--- src/rtl/rr_mux4_p.sv ---
// Four-input multiplexer with a one-word registered output stage and a valid/ready handshake.
// The channel comes from sel (MODE=0) or from round-robin arbitration (MODE=1).
// Define RR_MUX_GNT_CNT_EN to add a 16-bit wrapping grant counter on port gnt_cnt.
module rr_mux4_p #(
    parameter int N    = 4,
    parameter int MODE = 1
) (
    input  logic         clk,
    input  logic         rst,
    input  logic [N-1:0] in3,
    input  logic [N-1:0] in2,
    input  logic [N-1:0] in1,
    input  logic [N-1:0] in0,
    input  logic [3:0]   vld,
    output logic [3:0]   rdy_in,
    input  logic [1:0]   sel,
    output logic [N-1:0] out,
    output logic         out_vld,
    input  logic         out_rdy,
    output logic [1:0]   out_ch
`ifdef RR_MUX_GNT_CNT_EN
    ,
    output logic [15:0]  gnt_cnt
`endif
);

    // Handshake: a channel word moves into out when vld[k] and rdy_in[k] are both high at a
    // rising edge. out moves to the consumer when out_vld and out_rdy are both high. rdy_in
    // depends on the current vld, sel and out_rdy, and has at most one bit set.
    logic [1:0]   ptr;
    logic         load_en;
    logic         gnt_any;
    logic [1:0]   gnt_idx;
    logic [N-1:0] gnt_data;

    always_comb begin
        logic [1:0] cand;
        cand    = 2'd0;
        load_en = !out_vld || out_rdy;
        gnt_any = 1'b0;
        gnt_idx = 2'd0;
        if (MODE == 0) begin
            gnt_idx = sel;
            gnt_any = vld[sel];
        end else begin
            // Walk from lowest to highest priority; the last match is the highest priority.
            for (int k = 4; k >= 1; k--) begin
                cand = ptr + 2'(k);
                if (vld[cand]) begin
                    gnt_any = 1'b1;
                    gnt_idx = cand;
                end
            end
        end
        if (rst || !load_en) begin
            gnt_any = 1'b0;
        end
        rdy_in = gnt_any ? (4'b0001 << gnt_idx) : 4'b0000;
    end

    always_comb begin
        case (gnt_idx)
            2'd0:    gnt_data = in0;
            2'd1:    gnt_data = in1;
            2'd2:    gnt_data = in2;
            default: gnt_data = in3;
        endcase
    end

    // ptr resets to 3 so that channel 0 has first priority after reset.
    always_ff @(posedge clk) begin
        if (rst) begin
            out     <= '0;
            out_vld <= 1'b0;
            out_ch  <= 2'd0;
            ptr     <= 2'd3;
        end else if (gnt_any) begin
            out     <= gnt_data;
            out_ch  <= gnt_idx;
            out_vld <= 1'b1;
            ptr     <= gnt_idx;
        end else if (load_en) begin
            out_vld <= 1'b0;
        end
    end

`ifdef RR_MUX_GNT_CNT_EN
    always_ff @(posedge clk) begin
        if (rst) begin
            gnt_cnt <= 16'd0;
        end else if (gnt_any) begin
            gnt_cnt <= gnt_cnt + 16'd1;
        end
    end
`endif

endmodule

--- config.mk ---
export PLATFORM = ihp-sg13g2
export DESIGN_NAME = rr_mux4_p
export DESIGN_NICKNAME = d
export VERILOG_FILES = /design/src/rtl/rr_mux4_p.sv
export SDC_FILE = /design/constraint.sdc
export NUM_CORES = 1
export LEC_CHECK = 0
export ABC_CLOCK_PERIOD_IN_PS = 1700
export BUFFER_PORTS_ARGS = -buffer_cell sg13g2_buf_2
export CAP_MARGIN = 25
export CORE_AREA = 18 18 81 84
export CTS_BUF_LIST = sg13g2_buf_8 sg13g2_buf_16
export DETAILED_ROUTE_END_ITERATION = 16
export DIE_AREA = 0 0 99 102
export GPL_ROUTABILITY_DRIVEN = 1
export SLEW_MARGIN = 10
export SYNTH_ARGS = -nofsm -noshare
export SYNTH_HDL_FRONTEND = slang
export SYNTH_SLANG_ARGS = --single-unit
export TNS_END_PERCENT = 1
--- constraint.sdc ---
create_clock -name clk -period 1.7 [get_ports clk]
set_clock_uncertainty 0.1 [all_clocks]
set_input_delay 0.17 -clock clk [delete_from_list [all_inputs] [get_ports clk]]
set_output_delay 0.17 -clock clk [all_outputs]
set_load 0.05 [all_outputs]
==> out/metrics.yaml, run 1 <==
status:
  status: "complete, no violations"
floorplan:
  die_y_um: 102
  io_pins: 36
  rows: 17
  initial_core_util_pct: 26.47
  n_tap_cell: 0
  core-area_mm2: 0.004010
  fp.dieW_um: 99
  die_area_mm2: 0.01010
power:
  power_leakage_nw: 164.9
  power_mw: 0.7292
  power_density_mw_per_mm2: 492.5
  max-vdd-ir-drop_mv: 1.761
routing:
  drt_wl_total_mm: 2.695
  vias: 567
  first_iter_violations: 38
  first_pass_iters: 4
  drc: 0
  wl_per_cell_um: 25.67
  viasPerCell: 5.400
  ant_nets: 0
worst_setup_path:
  cp-start-kind: "flop"
  critPathKind: "flop to output port"
  cp_max_fo: 7
  reg2regPathDepth: 6
  worstPathRequired_ns: 1.43
  cp-end-kind: "output port"
  arrival_ns: 1.15
finish:
  drive_above_1_share_pct: 36.19
  fillers: 268
  n_antenna_cell: 0
  stdcell_area_mm2: 0.001481
  postLayoutCoreUtil_pct: 36.92
  area_growth_pct: 39.49
  nNetsFinal: 131
sta:
  hold_viol_final: 0
  max_freq_mhz: 703.7
  drv_slew: 0
  fin_crit_ns: 1.421
  slew_headroom_pct: 89.97
  setup_tns_ns: 0
  finalSetupViolCount: 0
  tightest_slew_ns: 0.2516
  drv_fanout: 0
  rsz0062_at_grt: "false"
  period_share_pct: 83.59
place:
  place.gp.congestion: 0.4894
  dp_hpwl_mm: 2.193
  placed_area_mm2: 0.001404
  port_buffers: 33
cts:
  htreeDepth: 1
  clk_latency_ns: 0.12
  postCtsSetupBuffers: 0
  cts.sinks: 9
  hold_buffers: 0
  cts_resized: 0
  cts_tree: "built"
  clk_pin_slew_worst_paths_ns: 0.03
  cts_max_path_buffers: 2
  cts-buffers-inserted: 3
  clockRootBuffer: "buf_8"
yosys:
  netlist.area_leader.share_pct: 41.54
  synth_mux_area_share_pct: 22.91
  synth_comb_area_leader: "multiplexers"
  ys_types: 20
  synth_common_cells: "dfrbpq_1, nor2b_1, nor2_1, a21oi_1, mux2_1"
  synth_xor_area_share_pct: 0
  postSynthCellCount: 60
  synth_top_cell_by_area: "dfrbpq_1"
  synthFlopType: "dfrbpq_1"
  ys_seq_area_share_pct: 41.54
  yosysWarnings: 1
  ys_ff_latch: 9
  ys_top_cells_by_area: "dfrbpq_1, mux4_1, mux2_1, nor2b_1, nor2_1"
  synthSimpleGateAreaFrac_pct: 21.71
  synth-compound-area-share_pct: 8.028
  synthesis.area_mm2: 0.001061
  synth_area_per_cell_um2: 17.69
worst_hold_path:
  holdCritPathClass: "input pin to flop"
  min_delay_path_depth: 4
global_route:
  grt_start_max_net_pins: 9
  overflow: 0
  grt_pass1_wl_mm: 4.075
  grt_usage_pct: 3.901
  grt_pass1_vias: 592
  antenna_found_initial: 0
job:
  maxCapViolCount: 0
==> final timing paths <==
kind         startpoint   endpoint  slack [ns]
min             out_rdy    out_vld        0.16
max              ptr[1]  rdy_in[1]        0.28
min reg2reg   out_ch[1]  out_ch[1]        0.20
max reg2reg      ptr[1]     out[2]        0.36
==> critical path, cell delays in order (launching register included) <==
cell      delay, ns
dfrbpq_1       0.21
mux2_1         0.15
a22oi_1        0.06
o21ai_1        0.08
buf_1          0.22
nor2b_1        0.14
buf_2          0.15
==> cell type report <==
class	instances	area (µm²)	share of cell area [%]
clock buffers	3	70.76	4.779
tie cells	9	65.32	4.412
flip-flops and latches	9	440.9	29.78
repair buffers	36	321.1	21.69
inverters	3	18.14	1.225
clock inverters	1	5.443	0.3676
multi-input cells	44	558.8	37.75
==> sequential cells by signal (all words and copies together) (netlist names) <==
register,cells
out,4
out_ch,2
out_vld,1
ptr,2
==> routing by layer <==
| metal | vias to the layer above | routed length (µm) | track usage (%) | share of wire (%) |
|---|---|---|---|---|
| Metal1 | 301 | - | - | - |
| Metal2 | 250 | 1615 | 10.86 | 60 |
| Metal3 | 16 | 957 | 4.794 | 36 |
| Metal4 | 0 | 122 | 0.6582 | 4.5 |
| Metal5 | - | 0 | 0 | 0 |
==> cells by family after synthesis <==
logic type | after synthesis
flops | 9
simple gates | 26
other cells | 1
mux | 9
compound gates | 9
buf+inv | 6
==> cell usage in the layout (no fill, tap or decap), drive strengths merged <==
| cell | n |
|---|---|
| a21oi | 5 |
| nor2b | 9 |
| mux2 | 5 |
| dfrbpq | 9 |
| or3 | 1 |
| nor4 | 1 |
| nand2b | 2 |
| buf | 39 |
| a22oi | 2 |
| or2 | 1 |
| o21ai | 2 |
| mux4 | 4 |
| nor3 | 2 |
| tiehi | 9 |
| inv | 4 |
| nor2 | 7 |
| nand2 | 3 |
==> stage by stage <==
step	setup WS, ns	instances	hold WS (ns)
after global placement	0.3038	101	0.1893
after CTS	0.2630	105	0.1631
after floorplan	0.3392	68	0.1902
after detailed placement	0.2506	101	0.1949
after global routing	0.1596	105	0.1910
final	0.2790	105	0.1630
==> power breakdown <==
group / internal [mW] / total [mW] / switching [mW]
clock: 0.132 / 0.191 / 0.0597
sequential: 0.320 / 0.331 / 0.0107
combinational: 0.0959 / 0.207 / 0.111
total: 0.548 / 0.729 / 0.181
Note: power is estimated with default switching activity, not from simulation.
==> run 2: changes to the inputs <==
--- a/config.mk
+++ b/config.mk
@@ -5,7 +5,7 @@
 export SDC_FILE = /design/constraint.sdc
 export NUM_CORES = 1
 export LEC_CHECK = 0
-export ABC_CLOCK_PERIOD_IN_PS = 1700
+export ABC_CLOCK_PERIOD_IN_PS = 1450
 export BUFFER_PORTS_ARGS = -buffer_cell sg13g2_buf_2
 export CAP_MARGIN = 25
 export CORE_AREA = 18 18 81 84
==> constraint.sdc (replaced) <==
create_clock -name clk -period 1.45 [get_ports clk]
set_clock_uncertainty 0.1 [all_clocks]
set_input_delay 0.145 -clock clk [delete_from_list [all_inputs] [get_ports clk]]
set_output_delay 0.145 -clock clk [all_outputs]
set_load 0.05 [all_outputs]
==> out/metrics.yaml, run 2 (synthesis results as in run 1) <==
floorplan:
  die_area_mm2: 0.01010  # unchanged
  initial_core_util_pct: 26.47  # unchanged
  core-area_mm2: 0.004010  # unchanged
  n_tap_cell: 0  # unchanged
  die_y_um: 102  # unchanged
  io_pins: 36  # unchanged
  fp.dieW_um: 99  # unchanged
  rows: 17  # unchanged
finish:
  area_growth_pct: 40.51
  largest_reg_flops: 4  # unchanged
  final_cell_mix: "buf_2, nor2b_1, dfrbpq_1, tiehi, nor2_1"
  top_regs: "out (4), out_ch (2), ptr (2)"
  final_common_cell: "buf_2"
  drive_above_1_share_pct: 37.74  # +1.5 points
  regMostFlops: "out"
  postLayoutCoreUtil_pct: 37.19  # +0.27 points
  n_antenna_cell: 0  # unchanged
  nNetsFinal: 132  # +0.76%
cts:
  htreeDepth: 1  # unchanged
  cts_tree: "built"
  postCtsSetupBuffers: 0  # unchanged
  cts_max_path_buffers: 2  # unchanged
  hold_buffers: 0  # unchanged
  clk_pin_slew_worst_paths_ns: 0.03  # about the same
  cts.sinks: 9  # unchanged
  clk_latency_ns: 0.12  # about the same
  clockRootBuffer: "buf_8"
  cts-buffers-inserted: 3  # unchanged
status:
  status: "complete, no violations"
global_route:
  antenna_found_initial: 0  # unchanged
  grt_start_max_net_pins: 9  # unchanged
  overflow: 0  # unchanged
  grt_usage_pct: 3.744  # -0.16 points
  grt_pass1_vias: 593  # +0.17%
  grt_pass1_wl_mm: 3.902  # -4.2%
worst_setup_path:
  worstPathRequired_ns: 1.21  # -0.22 ns
  cp_max_fo: 8  # +1
  max_stage_delay_ns: 0.21  # about the same
  arrival_ns: 1.14  # about the same
  critPathKind: "flop to output port"
  cp-end-kind: "output port"
  worstPathCellList: "mux2_1 -> a22oi_1 -> o21ai_1 -> buf_2 -> buf_1 -> nor2b_1 -> buf_2"
  crit_family: "buffers and inverters"
  path_buf_inv: 3  # +1
  cp_slowest_cell: "dfrbpq_1"
  cp-start-kind: "flop"
  cp_common_cell: "buf_2"
job:
  maxCapViolCount: 0  # unchanged
sta:
  period_share_pct: 95.46
  setup_tns_ns: 0  # unchanged
  fin_crit_ns: 1.384
  fin_ws_ns: 0.06588  # -0.2131 ns
  rsz0062_at_grt: "false"
  tightest_slew_ns: 0.2310  # -0.02061 ns
  drv_slew: 0  # unchanged
  drv_fanout: 0  # unchanged
  slew_headroom_pct: 90.79  # +0.82 points
  max_freq_mhz: 722.5
  finalSetupViolCount: 0  # unchanged
  hold_viol_final: 0  # unchanged
routing:
  wl_per_cell_um: 23.61  # -8.0%
  viasPerCell: 5.179  # -4.1%
  first_pass_iters: 4  # unchanged
  ant_nets: 0  # unchanged
  first_iter_violations: 43  # +13%
  vias: 549  # -3.2%
  drc: 0  # unchanged
  drt_wl_total_mm: 2.503  # -7.1%
power:
  power_frac_seq_pct: 45.3  # about the same
  swShare_pct: 24.66  # -0.20 points
  power_leakage_nw: 165.5  # +0.39%
  combPwrFrac_pct: 28.5  # +0.2 points
  power_density_mw_per_mm2: 574.4  # +17%
  max-vdd-ir-drop_mv: 2.097  # +19%
  power.share.clock_pct: 26.2  # about the same
  p_int_mw: 0.6453  # +18%
  netSwitchingPower_mw: 0.2112  # +17%
place:
  post-place-ws_ns: 0.1569  # -0.09371 ns
  place.gp.congestion: 0.4907  # +0.27%
  port_buffers: 33  # unchanged
  dp_hpwl_mm: 2.144  # -2.3%
worst_hold_path:
  holdCritPathClass: "input pin to flop"
==> run 2: final timing paths <==
path                             endpoint  slack, ns      start  cells after the start
worst max-delay path            rdy_in[1]       0.07     ptr[1]                      7
worst min-delay path              out_vld       0.16    out_rdy                      4
worst max register to register     out[2]       0.21     ptr[1]                      6
worst min register to register  out_ch[0]       0.21  out_ch[0]                      2
==> run 2: final cells by class <==
type | count | area [µm²]
clock buffer | 3 | 70.76
clock inverter | 1 | 5.443
fill | 265 | 2518
inverter | 3 | 18.14
multi-input combinational | 44 | 560.6
sequential | 9 | 440.9
tie | 9 | 65.32
timing repair buffer | 37 | 330.2
==> run 2: power by group through the flow <==
stage / Clock, mW / Sequential [mW] / Combinational, mW
detailed placement: 0 / 0.390 / 0.245
CTS: 0.228 / 0.388 / 0.245
global route: 0.240 / 0.392 / 0.262
global placement: 0 / 0.390 / 0.241
finish: 0.224 / 0.388 / 0.244
floorplan: 0 / 0.431 / 0.137
==> run 2: what timing repair did <==
| item | 4_1_cts | 5_1_grt |
|---|---|---|
| setup endpoints to repair | 0 | 2 |
| endpoints found under the hold margin | 0 | 0 |
| gates resized for setup | 0 | 1 |
==> run 2: through the flow <==
step / area, µm² / hold slack, ns / total power, mW / cells
detailed placement: 1413 / 0.2074 / 0.6355 / 102
global route: 1491 / 0.1908 / 0.8946 / 106
floorplan: 1119 / 0.1902 / 0.5680 / 68
finish: 1491 / 0.1573 / 0.8567 / 106
CTS: 1490 / 0.1613 / 0.8619 / 106
global placement: 1413 / 0.1885 / 0.6303 / 102
==> run 2: worst reg2reg max path: stages, from the launching register on <==
cell and delay [ns]:
dfrbpq_1 0.21, mux2_1 0.15, a22oi_1 0.06, o21ai_1 0.05, buf_2 0.17, mux4_1 0.27
mux2_1 0.11
==> run 2: layer usage <==
metal	vias to the layer above	routed length (µm)	GRT usage, %
Metal1	303	-	-
Metal2	242	1538	10.48
Metal3	4	942	5.054
Metal4	0	22	0
Metal5	-	0	0
==> run 3: changes to the inputs <==
--- a/config.mk
+++ b/config.mk
@@ -5,7 +5,7 @@
 export SDC_FILE = /design/constraint.sdc
 export NUM_CORES = 1
 export LEC_CHECK = 0
-export ABC_CLOCK_PERIOD_IN_PS = 1450
+export ABC_CLOCK_PERIOD_IN_PS = 1100
 export BUFFER_PORTS_ARGS = -buffer_cell sg13g2_buf_2
 export CAP_MARGIN = 25
 export CORE_AREA = 18 18 81 84
==> constraint.sdc (replaced) <==
create_clock -name clk -period 1.1 [get_ports clk]
set_clock_uncertainty 0.1 [all_clocks]
set_input_delay 0.11 -clock clk [delete_from_list [all_inputs] [get_ports clk]]
set_output_delay 0.11 -clock clk [all_outputs]
set_load 0.05 [all_outputs]
==> out/metrics.yaml, run 3 (synthesis results as in run 1) <==
status:
  status: "finished, violations left"
  violations: "setup timing"
place:
  port_buffers: 33  # unchanged
  place.gp.congestion: 0.5309  # +8.2%
  dp_hpwl_mm: 2.245  # +4.7%
routing:
  wl_per_cell_um: 21.98  # -6.9%
  ant_nets: 0  # unchanged
  vias: 575  # +4.7%
  wl_metal2_mm: 1.469  # -4.5%
  drt_wl_total_mm: 2.682  # +7.2%
  first_iter_violations: 38  # -12%
  viasPerCell: 4.713  # -9.0%
  drc: 0  # unchanged
  metal3_wirelength_mm: 1.193  # +27%
  first_pass_iters: 4  # unchanged
  wl_metal4_um: 18  # -18%
sta:
  drv_slew: 0  # unchanged
  max_freq_mhz: 819.4
  period_share_pct: 110.9
  rsz0062_at_grt: "true"
  slew_headroom_pct: 93.70  # +2.9 points
  tightest_slew_ns: 0.1580  # -0.07304 ns
  fin_ws_ns: -0.1204  # -0.1862 ns
  whs_ns: 0.1126  # -0.04476 ns
  finalSetupViolCount: 10  # +10
  setup_tns_ns: -0.7786  # -0.7786 ns
  hold_viol_final: 0  # unchanged
  fin_crit_ns: 1.220
  drv_fanout: 0  # unchanged
job:
  maxCapViolCount: 0  # unchanged
power:
  power_mw: 1.216  # +42%
  power_leakage_nw: 153.3  # -7.4%
  power_density_mw_per_mm2: 699.4  # +22%
  max-vdd-ir-drop_mv: 3.054  # +46%
floorplan:
  fp.dieW_um: 99  # unchanged
  rows: 17  # unchanged
  die_area_mm2: 0.01010  # unchanged
  initial_core_util_pct: 26.47  # unchanged
  n_tap_cell: 0  # unchanged
  die_y_um: 102  # unchanged
  io_pins: 36  # unchanged
  core-area_mm2: 0.004010  # unchanged
finish:
  top_regs: "out (4), out_ch (2), ptr (2)"
  regMostFlops: "out"
  area_growth_pct: 63.76
  largest_reg_flops: 4  # unchanged
  final_cell_mix: "buf_2, buf_1, buf_8, tiehi"
  nNetsFinal: 148  # +12%
  n_antenna_cell: 0  # unchanged
  postLayoutCoreUtil_pct: 43.35  # +6.2 points
  final_common_cell: "buf_2"
  drive_above_1_share_pct: 45.08  # +7.3 points
  fillers: 262  # -1.1%
global_route:
  overflow: 0  # unchanged
  grt_pass1_vias: 626  # +5.6%
  grt_usage_pct: 3.963  # +0.22 points
  antenna_found_initial: 0  # unchanged
  grt_start_max_net_pins: 9  # unchanged
  grt_pass1_wl_mm: 4.291  # +10%
cts:
  clk_pin_slew_worst_paths_ns: 0.03  # about the same
  cts-buffers-inserted: 3  # unchanged
  clk_latency_ns: 0.12  # about the same
  cts_max_path_buffers: 2  # unchanged
  clockRootBuffer: "buf_8"
  cts_tree: "built"
  cts.sinks: 9  # unchanged
  htreeDepth: 1  # unchanged
worst_setup_path:
  critPathKind: "flop to flop"
  cp_max_fo: 7  # -1
  cp-end-kind: "flop"
  r2r_start: "ptr[1]"
  arrival_ns: 1.13  # about the same
  cp-startpoint: "ptr[1]"
  cp-start-kind: "flop"
  worstPathRequired_ns: 1.01  # -0.20 ns
worst_hold_path:
  holdCritPathClass: "input pin to flop"
  hp-start: "out_rdy"
## run 3: cell types whose count changed in the layout (fill, tap and decap cells not counted), sizes merged
cell	delta
buf	+16
## run 3: worst paths after layout
| kind | endpoint | depth (start not counted) | slack [ns] |
|---|---|---|---|
| worst max register to register | out[3] | 7 | -0.12 |
| worst min register to register | out_ch[0] | 2 | 0.22 |
| worst min-delay path | out_vld | 4 | 0.11 |
| worst max-delay path | out[3] | 7 | -0.12 |
## run 3: cell type report
cell class	instances	area [µm²]	share of cell area [%]
timing repair buffer	53	553.4	31.84
clock buffer	3	70.76	4.071
clock inverter	1	5.443	0.3132
tie	9	65.32	3.758
multi-input combinational	44	580.6	33.40
inverter	3	18.14	1.044
sequential	9	444.5	25.57
## run 3: layer usage
layer,up-vias,track usage [%],share of wire (%)
Metal2,237,10.11,55
Metal3,4,6.132,44
Metal4,0,0,0.67
Metal1,334,-,-
Metal5,-,0,0
## run 3: what timing repair did
action,CTS,global route
endpoints found under the setup margin,10,10
pin swaps,2,1
setup buffers,6,1
hold buffers,0,0
hold endpoints to repair,0,0
gates resized for setup,15,0
## run 3: critical path, cell delays in order (launching register included)
cell and delay, ns:
dfrbpq_2 0.20, mux2_1 0.17, a22oi_1 0.08, o21ai_1 0.08, buf_8 0.10, buf_2 0.09
mux4_1 0.19, mux2_1 0.09
## run 3: where the power goes
| group | internal, mW | switching, mW | total, mW |
|---|---|---|---|
| Sequential | 0.498 | 0.0155 | 0.513 |
| Combinational | 0.221 | 0.191 | 0.412 |
| Clock | 0.203 | 0.0874 | 0.291 |
## run 3: stage by stage
stage | cells | area [µm²] | setup WS [ns]
floorplan | 68 | 1132 | -0.04682
global placement | 111 | 1513 | -0.05734
detailed placement | 111 | 1513 | -0.08642
CTS | 121 | 1729 | -0.1199
global route | 122 | 1738 | -0.1707
finish | 122 | 1738 | -0.1204
